File: src/rtl/neck_pkg.sv
// Shared state encoding, clock-derived timing defaults and counter sizing
// for the necking pulse controller.
package neck_pkg;

  localparam int unsigned CLK_FREQ_HZ      = 100_000_000;
  localparam int unsigned DEF_DEBOUNCE_CYC = 4;
  localparam int unsigned DEF_PULSE_CYC    = CLK_FREQ_HZ / 200_000;  // 5 us
  localparam int unsigned DEF_HOLDOFF_CYC  = CLK_FREQ_HZ / 5_000;    // 200 us
  localparam int unsigned DEF_CNT_W        = 16;

  typedef enum logic [1:0] {
    ST_IDLE    = 2'd0,
    ST_QUALIFY = 2'd1,
    ST_PULSE   = 2'd2,
    ST_HOLDOFF = 2'd3
  } neck_state_e;

  // Width able to hold 0..n; never narrower than one bit.
  function automatic int unsigned cnt_width(input int unsigned n);
    return (n == 0) ? 1 : $clog2(n + 1);
  endfunction

endpackage

File: src/rtl/neck_debounce.sv
// Debounce and re-arm tracking: counts consecutive high samples of the raw
// necking flag and raises a one-cycle qualified strobe for the main FSM.
module neck_debounce
  import neck_pkg::*;
#(
  parameter int unsigned DEBOUNCE_CYC = DEF_DEBOUNCE_CYC
) (
  input  logic        clk,
  input  logic        rst,
  input  logic        en_ctrl,
  input  logic        necking_in,
  input  neck_state_e state_i,
  output logic        qual_o,
  output logic        qualifying_o,
  output logic        armed_o
);

  localparam int unsigned   QW        = cnt_width(DEBOUNCE_CYC);
  localparam logic [QW-1:0] QUAL_LAST = QW'(DEBOUNCE_CYC);

  logic [QW-1:0] qual_cnt_q, qual_cnt_d, qual_cnt_inc;
  logic          armed_q, armed_d;
  logic          in_window;

  always_comb begin
    in_window    = (state_i == ST_IDLE) || (state_i == ST_QUALIFY);
    qual_cnt_inc = qual_cnt_q + QW'(1);
    qual_o       = 1'b0;
    qual_cnt_d   = '0;
    armed_d      = armed_q;

    if (in_window && !necking_in) armed_d = 1'b1;

    case (state_i)
      ST_IDLE: begin
        if (en_ctrl && armed_q && necking_in) begin
          if (DEBOUNCE_CYC == 1) qual_o     = 1'b1;
          else                   qual_cnt_d = QW'(1);
        end
      end
      ST_QUALIFY: begin
        if (en_ctrl && necking_in) begin
          if (qual_cnt_inc == QUAL_LAST) qual_o     = 1'b1;
          else                           qual_cnt_d = qual_cnt_inc;
        end
      end
      default: ;
    endcase

    // Firing consumes the arm; a fresh low sample is needed for the next event.
    if (qual_o) armed_d = 1'b0;
    qualifying_o = (qual_cnt_d != '0);
  end

  always_ff @(posedge clk) begin
    if (rst) begin
      qual_cnt_q <= '0;
      armed_q    <= 1'b0;
    end else begin
      qual_cnt_q <= qual_cnt_d;
      armed_q    <= armed_d;
    end
  end

  assign armed_o = armed_q;

endmodule

File: src/rtl/neck_pulse_ctrl.sv
// Necking pulse controller: debounced trigger, fixed-width registered pulse,
// hold-off window and saturating event counter.
module neck_pulse_ctrl
  import neck_pkg::*;
#(
  parameter int unsigned DEBOUNCE_CYC = DEF_DEBOUNCE_CYC,
  parameter int unsigned PULSE_CYC    = DEF_PULSE_CYC,
  parameter int unsigned HOLDOFF_CYC  = DEF_HOLDOFF_CYC,
  parameter int unsigned CNT_W        = DEF_CNT_W
) (
  input  logic             clk,
  input  logic             rst,
  input  logic             en_ctrl,
  input  logic             necking_in,
  input  logic             abort_in,
  output logic             neck_pulse,
  output logic             busy,
  output logic             armed,
  output logic [CNT_W-1:0] event_cnt,
  output logic [1:0]       ctrl_state
);

  localparam int unsigned   PW         = cnt_width(PULSE_CYC);
  localparam int unsigned   HW         = cnt_width(HOLDOFF_CYC);
  localparam logic [PW-1:0] PULSE_LAST = PW'(PULSE_CYC - 1);
  localparam logic [HW-1:0] HOLD_LAST  = HW'((HOLDOFF_CYC == 0) ? 0 : HOLDOFF_CYC - 1);

  neck_state_e      state_q, state_d, after_pulse;
  logic [PW-1:0]    pulse_cnt_q, pulse_cnt_d;
  logic [HW-1:0]    hold_cnt_q, hold_cnt_d;
  logic [CNT_W-1:0] event_cnt_q, event_cnt_d;
  logic             neck_pulse_q;
  logic             qual, qualifying;

  neck_debounce #(
    .DEBOUNCE_CYC(DEBOUNCE_CYC)
  ) u_debounce (
    .clk          (clk),
    .rst          (rst),
    .en_ctrl      (en_ctrl),
    .necking_in   (necking_in),
    .state_i      (state_q),
    .qual_o       (qual),
    .qualifying_o (qualifying),
    .armed_o      (armed)
  );

  always_comb begin
    state_d     = state_q;
    pulse_cnt_d = '0;
    hold_cnt_d  = '0;
    event_cnt_d = event_cnt_q;
    after_pulse = ST_HOLDOFF;
    if (HOLDOFF_CYC == 0) after_pulse = ST_IDLE;

    case (state_q)
      ST_IDLE, ST_QUALIFY: begin
        if (qual)            state_d = ST_PULSE;
        else if (qualifying) state_d = ST_QUALIFY;
        else                 state_d = ST_IDLE;
      end
      ST_PULSE: begin
        if (abort_in || (pulse_cnt_q == PULSE_LAST)) state_d = after_pulse;
        else pulse_cnt_d = pulse_cnt_q + PW'(1);
      end
      ST_HOLDOFF: begin
        if (hold_cnt_q == HOLD_LAST) state_d = ST_IDLE;
        else hold_cnt_d = hold_cnt_q + HW'(1);
      end
    endcase

    if (qual && (event_cnt_q != '1)) event_cnt_d = event_cnt_q + CNT_W'(1);
  end

  always_ff @(posedge clk) begin
    if (rst) begin
      state_q      <= ST_IDLE;
      pulse_cnt_q  <= '0;
      hold_cnt_q   <= '0;
      event_cnt_q  <= '0;
      neck_pulse_q <= 1'b0;
    end else begin
      state_q      <= state_d;
      pulse_cnt_q  <= pulse_cnt_d;
      hold_cnt_q   <= hold_cnt_d;
      event_cnt_q  <= event_cnt_d;
      neck_pulse_q <= (state_d == ST_PULSE);
    end
  end

  assign neck_pulse = neck_pulse_q;
  assign busy       = (state_q == ST_PULSE) || (state_q == ST_HOLDOFF);
  assign event_cnt  = event_cnt_q;
  assign ctrl_state = state_q;

endmodule

File: config.mk
export PLATFORM = asap7
export DESIGN_NAME = neck_pulse_ctrl
export DESIGN_NICKNAME = d
export VERILOG_FILES = /design/src/rtl/neck_pkg.sv /design/src/rtl/neck_debounce.sv /design/src/rtl/neck_pulse_ctrl.sv
export SDC_FILE = /design/constraint.sdc
export NUM_CORES = 1
export LEC_CHECK = 0
export ABC_AREA = 0
export BUFFER_PORTS_ARGS = -buffer_cell BUFx2_ASAP7_75t_R
export CELL_PAD_IN_SITES_DETAIL_PLACEMENT = 2
export CELL_PAD_IN_SITES_GLOBAL_PLACEMENT = 2
export CORE_ASPECT_RATIO = 2
export CORE_MARGIN = 2.5
export CORE_UTILIZATION = 39
export CORNER = TC
export CTS_CLUSTER_SIZE = 28
export DETAILED_ROUTE_END_ITERATION = 7
export GPL_TIMING_DRIVEN = 0
export PLACE_DENSITY = 0.87
export SLEW_MARGIN = 20
export SYNTH_ARGS = -nofsm -noshare
export SYNTH_HDL_FRONTEND = slang
export SYNTH_HIERARCHICAL = 1
export SYNTH_MINIMUM_KEEP_SIZE = 0
export SYNTH_SLANG_ARGS = --single-unit
File: constraint.sdc
# times in ps, capacitances in fF
create_clock -name clk -period 440 [get_ports clk]
set_input_delay 88 -clock clk [delete_from_list [all_inputs] [get_ports clk]]
set_output_delay 88 -clock clk [all_outputs]
set_load 1 [all_outputs]
File: asap7_excerpts/config.mk
# Excerpt of asap7/config.mk
# The design's config.mk overrides what is set with ?=.
export DONT_USE_CELLS          = *x1p*_ASAP7* *xp*_ASAP7*
export DONT_USE_CELLS          += SDF* ICG*
export PLACE_DENSITY ?= 0.60
export MIN_ROUTING_LAYER       ?= M2
export MIN_CLK_ROUTING_LAYER   ?= M4
export MAX_ROUTING_LAYER       ?= M7
File: asap7_excerpts/tech.lef
# Excerpt of asap7/lef/asap7_tech_1x_201209.lef
LAYER M2
  TYPE ROUTING ;
  DIRECTION HORIZONTAL ;
  WIDTH 0.018 ;
  PITCH 0.045 0.036 ;
END M2
LAYER M3
  TYPE ROUTING ;
  DIRECTION VERTICAL ;
  PITCH 0.036 ;
  WIDTH 0.018 ;
END M3
LAYER M4
  TYPE ROUTING ;
  DIRECTION HORIZONTAL ;
  PITCH 0.048 ;
  WIDTH 0.024 ;
END M4
LAYER M5
  TYPE ROUTING ;
  DIRECTION VERTICAL ;
  PITCH 0.048 ;
  WIDTH 0.024 ;
END M5
LAYER M6
  TYPE ROUTING ;
  DIRECTION HORIZONTAL ;
  PITCH 0.064 ;
  WIDTH 0.032 ;
END M6
LAYER M7
  TYPE ROUTING ;
  DIRECTION VERTICAL ;
  PITCH 0.064 ;
  WIDTH 0.032 ;
  TYPE ROUTING ;
  DIRECTION VERTICAL ;
END M7
# Excerpt of asap7/lef/asap7sc7p5t_28_R_1x_220121a.lef
SITE asap7sc7p5t
  CLASS CORE ;
  SIZE 0.054 BY 0.270 ;
END asap7sc7p5t
File: asap7_excerpts/setRC.tcl
# Excerpt of asap7/setRC.tcl
# Resistance in kohm and capacitance in fF, per um of wire. Final timing uses extracted values instead.
set_layer_rc -layer M2 -resistance 4.62311E-02 -capacitance 1.84542E-01
set_layer_rc -layer M3 -resistance 3.63251E-02 -capacitance 1.53955E-01
set_layer_rc -layer M4 -resistance 2.03083E-02 -capacitance 1.89434E-01
set_layer_rc -layer M5 -resistance 1.93005E-02 -capacitance 1.71593E-01
set_layer_rc -layer M6 -resistance 1.18619E-02 -capacitance 1.76146E-01
set_layer_rc -layer M7 -resistance 1.25311E-02 -capacitance 1.47030E-01
set_wire_rc -signal -resistance 3.23151E-02 -capacitance 1.73323E-01
set_wire_rc -clock -resistance 5.13971E-02 -capacitance 1.44549E-01
File: asap7_excerpts/cells.lib
/* An excerpt, not the whole library; the values are those that the flow read. It holds, for a
   selection of cell families, the type with the most instances after synthesis. Some cells of the
   worst setup path after layout are included. Some of that path's arcs have their delay table, with
   only the index points near the path's slews and loads. All files have the units and conditions of
   the first. Other cells, attributes and tables are omitted. */
/* asap7/lib/NLDM/asap7sc7p5t_INVBUF_RVT_TT_nldm_220122.lib.gz */
library (asap7sc7p5t_INVBUF_RVT_TT_nldm_211120) {
  delay_model : table_lookup;
  capacitive_load_unit (1,ff);
  leakage_power_unit : "1pW";
  time_unit : "1ps";
  voltage_unit : "1V";
  input_threshold_pct_fall : 50;
  input_threshold_pct_rise : 50;
  nom_temperature : 25;
  nom_voltage : 0.7;
  output_threshold_pct_fall : 50;
  output_threshold_pct_rise : 50;
  slew_lower_threshold_pct_fall : 10;
  slew_lower_threshold_pct_rise : 10;
  slew_upper_threshold_pct_fall : 90;
  slew_upper_threshold_pct_rise : 90;
  operating_conditions (PVT_0P7V_25C) {
    process : 1;
    temperature : 25;
    voltage : 0.7;
  }
  lu_table_template (delay_template_7x7_x1) {
    variable_1 : input_net_transition;
    variable_2 : total_output_net_capacitance;
  }
  cell (BUFx3_ASAP7_75t_R) {
    area : 0.08748;
    pin (Y) {
      direction : output;
      function : "A";
      timing () {
        related_pin : "A";
        timing_sense : positive_unate;
        timing_type : combinational;
        cell_rise (delay_template_7x7_x1) {
          index_1 ("40, 80, 160");
          index_2 ("11.52, 23.04, 46.08");
          values ( \
            "40.228, 55.5787, 85.9752", \
            "47.4627, 62.842, 93.3083", \
            "57.2867, 72.6131, 103.187" \
          );
        }
      }
    }
    pin (A) {
      direction : input;
      capacitance : 0.62959;
      rise_capacitance : 0.62959;
      fall_capacitance : 0.629566;
    }
  }
  cell (INVx1_ASAP7_75t_R) {
    area : 0.04374;
    leakage_power () {
      value : 51.1588;
    }
    pin (Y) {
      direction : output;
      function : "!A";
      timing () {
        related_pin : "A";
        timing_sense : negative_unate;
        timing_type : combinational;
        cell_rise (delay_template_7x7_x1) {
          index_1 ("20, 40");
          index_2 ("0.72, 1.44, 2.88");
          values ( \
            "11.5932, 15.2686, 21.1646", \
            "15.6899, 20.6986, 28.2361" \
          );
        }
      }
    }
    pin (A) {
      direction : input;
      capacitance : 0.619928;
      rise_capacitance : 0.619928;
      fall_capacitance : 0.619647;
    }
  }
}
/* asap7/lib/NLDM/asap7sc7p5t_OA_RVT_TT_nldm_211120.lib.gz */
library (asap7sc7p5t_OA_RVT_TT_nldm_211120) {
  lu_table_template (delay_template_7x7_x1) {
    variable_1 : input_net_transition;
    variable_2 : total_output_net_capacitance;
  }
  cell (OA211x2_ASAP7_75t_R) {
    area : 0.11664;
    pin (Y) {
      direction : output;
      function : "(A1 * B * C) + (A2 * B * C)";
      timing () {
        related_pin : "A2";
        timing_sense : positive_unate;
        timing_type : combinational;
        cell_rise (delay_template_7x7_x1) {
          index_1 ("10, 20");
          index_2 ("1.44, 2.88");
          values ( \
            "26.9436, 31.0814", \
            "29.9906, 34.1595" \
          );
        }
      }
    }
    pin (A1) {
      direction : input;
      capacitance : 0.488092;
      rise_capacitance : 0.483123;
      fall_capacitance : 0.488092;
    }
    pin (A2) {
      direction : input;
      capacitance : 0.516908;
      rise_capacitance : 0.516651;
      fall_capacitance : 0.516908;
    }
    pin (B) {
      direction : input;
      capacitance : 0.393812;
      rise_capacitance : 0.393812;
      fall_capacitance : 0.387549;
    }
    pin (C) {
      direction : input;
      capacitance : 0.404454;
      rise_capacitance : 0.404454;
      fall_capacitance : 0.395856;
    }
  }
}
/* asap7/lib/NLDM/asap7sc7p5t_SEQ_RVT_TT_nldm_220123.lib */
library (asap7sc7p5t_SEQ_RVT_TT_nldm_220123) {
  lu_table_template (delay_template_7x7) {
    variable_1 : input_net_transition;
    variable_2 : total_output_net_capacitance;
  }
  cell (DFFHQNx1_ASAP7_75t_R) {
    area : 0.2916;
    leakage_power () {
      value : 229.737;
    }
    pin (QN) {
      direction : output;
      function : "IQN";
      timing () {
        related_pin : "CLK";
        timing_sense : non_unate;
        timing_type : rising_edge;
        cell_rise (delay_template_7x7) {
          index_1 ("20, 40");
          index_2 ("2.88, 5.76");
          values ( \
            "64.6866, 77.9935", \
            "70.0953, 83.3979" \
          );
        }
      }
    }
    pin (CLK) {
      direction : input;
      capacitance : 0.474736;
      rise_capacitance : 0.474467;
      fall_capacitance : 0.474736;
    }
    pin (D) {
      direction : input;
      capacitance : 0.558822;
      rise_capacitance : 0.558822;
      fall_capacitance : 0.555706;
    }
    ff (IQN,IQNN) {
      clocked_on : "CLK";
      next_state : "!D";
    }
  }
}
/* asap7/lib/NLDM/asap7sc7p5t_SIMPLE_RVT_TT_nldm_211120.lib.gz */
library (asap7sc7p5t_SIMPLE_RVT_TT_nldm_211120) {
  lu_table_template (delay_template_7x7_x1) {
    variable_1 : input_net_transition;
    variable_2 : total_output_net_capacitance;
  }
  cell (AND3x1_ASAP7_75t_R) {
    area : 0.08748;
    leakage_power () {
      value : 100.76;
    }
    pin (Y) {
      direction : output;
      function : "(A * B * C)";
      timing () {
        related_pin : "A";
        timing_sense : positive_unate;
        timing_type : combinational;
        cell_rise (delay_template_7x7_x1) {
          index_1 ("20, 40, 80, 160");
          index_2 ("0.72, 1.44, 2.88");
          values ( \
            "26.0651, 29.7847, 36.242", \
            "30.938, 34.7693, 41.3084", \
            "37.527, 41.366, 47.9587", \
            "46.8281, 50.8046, 57.4809" \
          );
        }
      }
    }
    pin (A) {
      direction : input;
      capacitance : 0.589755;
      rise_capacitance : 0.589102;
      fall_capacitance : 0.589755;
    }
    pin (B) {
      direction : input;
      capacitance : 0.553015;
      rise_capacitance : 0.553015;
      fall_capacitance : 0.541101;
    }
    pin (C) {
      direction : input;
      capacitance : 0.55229;
      rise_capacitance : 0.55229;
      fall_capacitance : 0.539277;
    }
  }
  cell (NAND2x1_ASAP7_75t_R) {
    area : 0.08748;
    leakage_power () {
      value : 91.2355;
    }
    pin (Y) {
      direction : output;
      function : "(!A) + (!B)";
    }
    pin (A) {
      direction : input;
      capacitance : 0.990183;
      rise_capacitance : 0.990183;
      fall_capacitance : 0.953971;
    }
    pin (B) {
      direction : input;
      capacitance : 0.990331;
      rise_capacitance : 0.988843;
      fall_capacitance : 0.990331;
    }
  }
  cell (NOR2x1_ASAP7_75t_R) {
    area : 0.08748;
    leakage_power () {
      value : 82.0628;
    }
    pin (Y) {
      direction : output;
      function : "(!A * !B)";
      timing () {
        related_pin : "A";
        timing_sense : negative_unate;
        timing_type : combinational;
        cell_rise (delay_template_7x7_x1) {
          index_1 ("20, 40");
          index_2 ("5.76, 11.52");
          values ( \
            "33.688, 56.1423", \
            "39.1046, 61.6119" \
          );
        }
      }
    }
    pin (A) {
      direction : input;
      capacitance : 1.00136;
      rise_capacitance : 0.963743;
      fall_capacitance : 1.00136;
    }
    pin (B) {
      direction : input;
      capacitance : 1.01718;
      rise_capacitance : 1.01718;
      fall_capacitance : 1.01471;
    }
  }
}
Cells and area after synthesis, for the excerpt's cell types
- instances and area (cell ; number ; area (µm²)):
    DFFHQNx1 ; 47 ; 13.705
    AND3x1 ; 33 ; 2.887
    INVx1 ; 25 ; 1.094
    NAND2x1 ; 23 ; 2.012
    NOR2x1 ; 12 ; 1.050
    OA211x2 ; 7 ; 0.816
    BUFx3 ; 4 ; 0.350
    types not in the excerpt (25) ; 102 ; 12.131
    total ; 253 ; 34.044

Slew, load and delay along the final worst setup path
Loads are pin plus wire capacitance. Wire resistance can move a delay away from a plain table lookup.
- kind: reg-to-reg
- clock arrival at the launching flip-flop: 57.4 ps
- arc by arc (cell ; pins ; transitions ; wire delay to the input (ps) ; input transition (ps) ; fanout ; load capacitance (fF) ; arc delay (ps)):
    DFFHQNx1 ; CLK to QN ; rise to rise ; 0.0 ; 26.2 ; 6 ; 4.43 ; 73.4
    INVx1 ; A to Y ; rise to fall ; 0.3 ; 51.7 ; 5 ; 3.84 ; 30.6
    INVx1 ; A to Y ; fall to rise ; 0.7 ; 38.3 ; 3 ; 2.44 ; 25.3
    AND5x2 ; C to Y ; rise to rise ; 0.1 ; 30.6 ; 7 ; 7.36 ; 56.5
    INVx1 ; A to Y ; rise to fall ; 1.1 ; 44.0 ; 3 ; 2.55 ; 23.7
    NOR2x1 ; A to Y ; fall to rise ; 0.2 ; 27.6 ; 6 ; 7.49 ; 41.9
    BUFx3 ; A to Y ; rise to rise ; 1.3 ; 73.0 ; 10 ; 11.88 ; 45.8
    AND3x1 ; A to Y ; rise to rise ; 1.5 ; 42.1 ; 1 ; 0.63 ; 30.8
    OA211x2 ; A2 to Y ; rise to rise ; 0.0 ; 12.6 ; 1 ; 0.59 ; 25.3
- arrival: 416.0 ps
- required time: 486.5 ps
- slack: 70.5 ps

==> reports/metrics.cfg <==
[detailed_routing]
first_pass_iters = 3
dr_wl_m4_um = 39
ant_nets = 0
viasPerCell = 5.93
drt_iter0_drc = 28
drt_wl_total_um = 683
dr_wl_m3_um = 391
wl_per_cell_um = 1.79
m2_length_um = 231
drc_errors = 0
vias = 2267

[synthesis]
ys_async_sr_fraction = 0
synth_cells = 253
yosysUniqueCellTypes = 32
yosysMostFrequentCell = DFFHQNx1
yosysSeqAreaShare = 0.403
synth_fp_nets = 258
synthTopCellsByCount = 47 x DFFHQNx1, 33 x AND3x1, 25 x INVx1, 23 x NAND2x1
synth_flop_cell = DFFHQNx1
synth-seq-cells = 47
syn_avg_cell_area_sq_um = 0.135
yosysWarnings = 33
syn_area_sq_um = 34.0
yosysTopAreaCellShare = 0.403
synth_area_leader_cell = DFFHQNx1
synth_area_leaders = DFFHQNx1 40%, AND3x1 8.5%, NAND2x1 5.9%

[clock_network]
cts-buffers-inserted = 5
cts-resized-gates = 0
worstSkewPairLatency_ps = 58
cts_setup_buffers = 0
clk_pin_slew_ps = 26
root_buffer = BUFx4
cts_tree = built
cts_sinks = 47
htree_levels = 2
hold_buffers = 0
clockBufferDepth = 2

[power]
power_density_nw_per_um2 = 5150
vdd_ir_drop_max_mv = 1.79
p_leak_nw = 35.9

[global_routing]
grt_max_degree = 14
grt.overflow.total = 0
grt_first_pass_wirelength_um = 1120
grt_usage = 0.0407
grt_pass1_vias = 2412

[finish]
area.growth.synth_to_final_pct = 16.0
fin_nets = 290
antenna_cells = 0
fin_area_sq_um = 39.5
utilization = 0.466
stdcell_count = 382
drive_gt1_frac = 0.346
nFillCells = 567

[die]
dieArea_sq_um = 211
rows = 48
fp.coreArea_sq_um = 84.7
ios = 26
initial_core_util = 0.402
die_h_um = 18.2
die_x_um = 11.6

[status]
status = completed

[setup_path]
end_kind = register
slowest_delay_ps = 73
critPathLaunchType = register
critical_path.cell_chain = INVx1 > INVx1 > AND5x2 > INVx1 > NOR2x1 > BUFx3 > AND3x1 > OA211x2
cp.arrival_ps = 416
crit_type = reg2reg
required_ps = 487
cp_slowest_cell = DFFHQNx1
crit_fanout = 10
critical_path.most_common_cell = INVx1

[place]
place_area_sq_um = 38.7
dpl.hpwl_um = 543
gp_congestion = 0.504
dp.cells = 374
port_buffers = 25

[hold_path]
worstHoldPathType = in2reg

[sta]
tns_ps = 0
period_minus_slack_ps = 370
setup_violations = 0
worst_slew_pin_slew_ps = 73.0
final-hold-violation-count = 0
slew_violations = 0
slew_headroom = 0.772
rsz0062_at_grt = false
finalCritPeriodShare = 0.840
max_freq_ghz = 2.71
skew_ps = 3.61

[flow_run]
max_cap_viol_count = 0

[per-stage QoR]
| step | hold slack (ps) | power (mW) | setup slack, ps |
|---|---|---|---|
| finish | 44.6 | 0.203 | 70.5 |
| global route | 43.5 | 0.208 | 55.7 |
| CTS | 44.2 | 0.205 | 70.0 |
| detailed placement | 58.3 | 0.137 | 68.2 |
| global placement | 57.6 | 0.137 | 73.3 |
| floorplan | 55.2 | 0.135 | 108 |
[area by class of cell]
cell class              instances  area [sq um]  share of cell area
plain buffers                  12          1.27              0.0321
repair buffers                 25          1.82              0.0462
well taps                      96          2.80              0.0709
multi-input cells             169          18.0               0.455
flip-flops and latches         47          13.7               0.347
clock buffers                   8         0.816              0.0207
inverters                      25          1.09              0.0277
[path summary, 6_finish.rpt]
kind	to	from	cells after the start	slack [ps]
max reg2reg	event_cnt[11]	ctrl_state[1]	8	70
max	event_cnt[11]	ctrl_state[1]	8	70
min reg2reg	event_cnt[15]	event_cnt[15]	1	58
min	u_debounce/armed_o	rst	2	45
[cells by family after synthesis]
logic type | share of synthesized area
AND/OR/NAND/NOR | 0.365
flip-flops | 0.403
buffers and inverters | 0.0694
AO/OA/AOI/OAI | 0.140
XOR/XNOR | 0.0236
[where the power goes]
group	switching [mW]	total (mW)	internal, mW
clock	0.0406	0.0718	0.0312
sequential	0.000338	0.126	0.126
combinational	0.00307	0.00553	0.00244
[sequential cells by signal (all words and copies together), names as in the netlist]
| register | flops |
|---|---|
| ctrl_state | 2 |
| event_cnt | 16 |
| hold_cnt_q | 15 |
| neck_pulse | 1 |
| pulse_cnt_q | 9 |
| u_debounce/armed_o | 1 |
| u_debounce/qual_cnt_q | 3 |
[metal layers]
metal | part of all wire | global-route usage | up-vias
M4 | 0.057 | 0.0168 | 19
M5 | 0.029 | 0.0123 | 0
M1 | - | - | 936
M2 | 0.34 | 0.0657 | 1250
M3 | 0.57 | 0.100 | 62
M7 | 0 | 0 | -
M6 | 0 | 0 | 0
[layout by cell type (no fill, tap or decap), drive strengths merged, types with 2 or more instances in the layout]
master	n
OR5	8
AND2	13
AO21	4
OR4	10
AO31	7
NAND2	25
INV	25
DFFHQN	47
OR2	10
AOI21	4
NOR2	13
OR3	12
AND3	33
NOR3	2
OA21	7
OAI21	3
OA211	7
BUF	45
AND5	2
XOR2	5
[critical path, delay by kind of cell (launching register included)]
| family | cells | cell delay (ps) |
|---|---|---|
| compound gates | 1 | 25 |
| simple gates | 3 | 129 |
| buf+inv | 4 | 125 |
| flops | 1 | 73 |
Power figures use the tool's default switching activity.
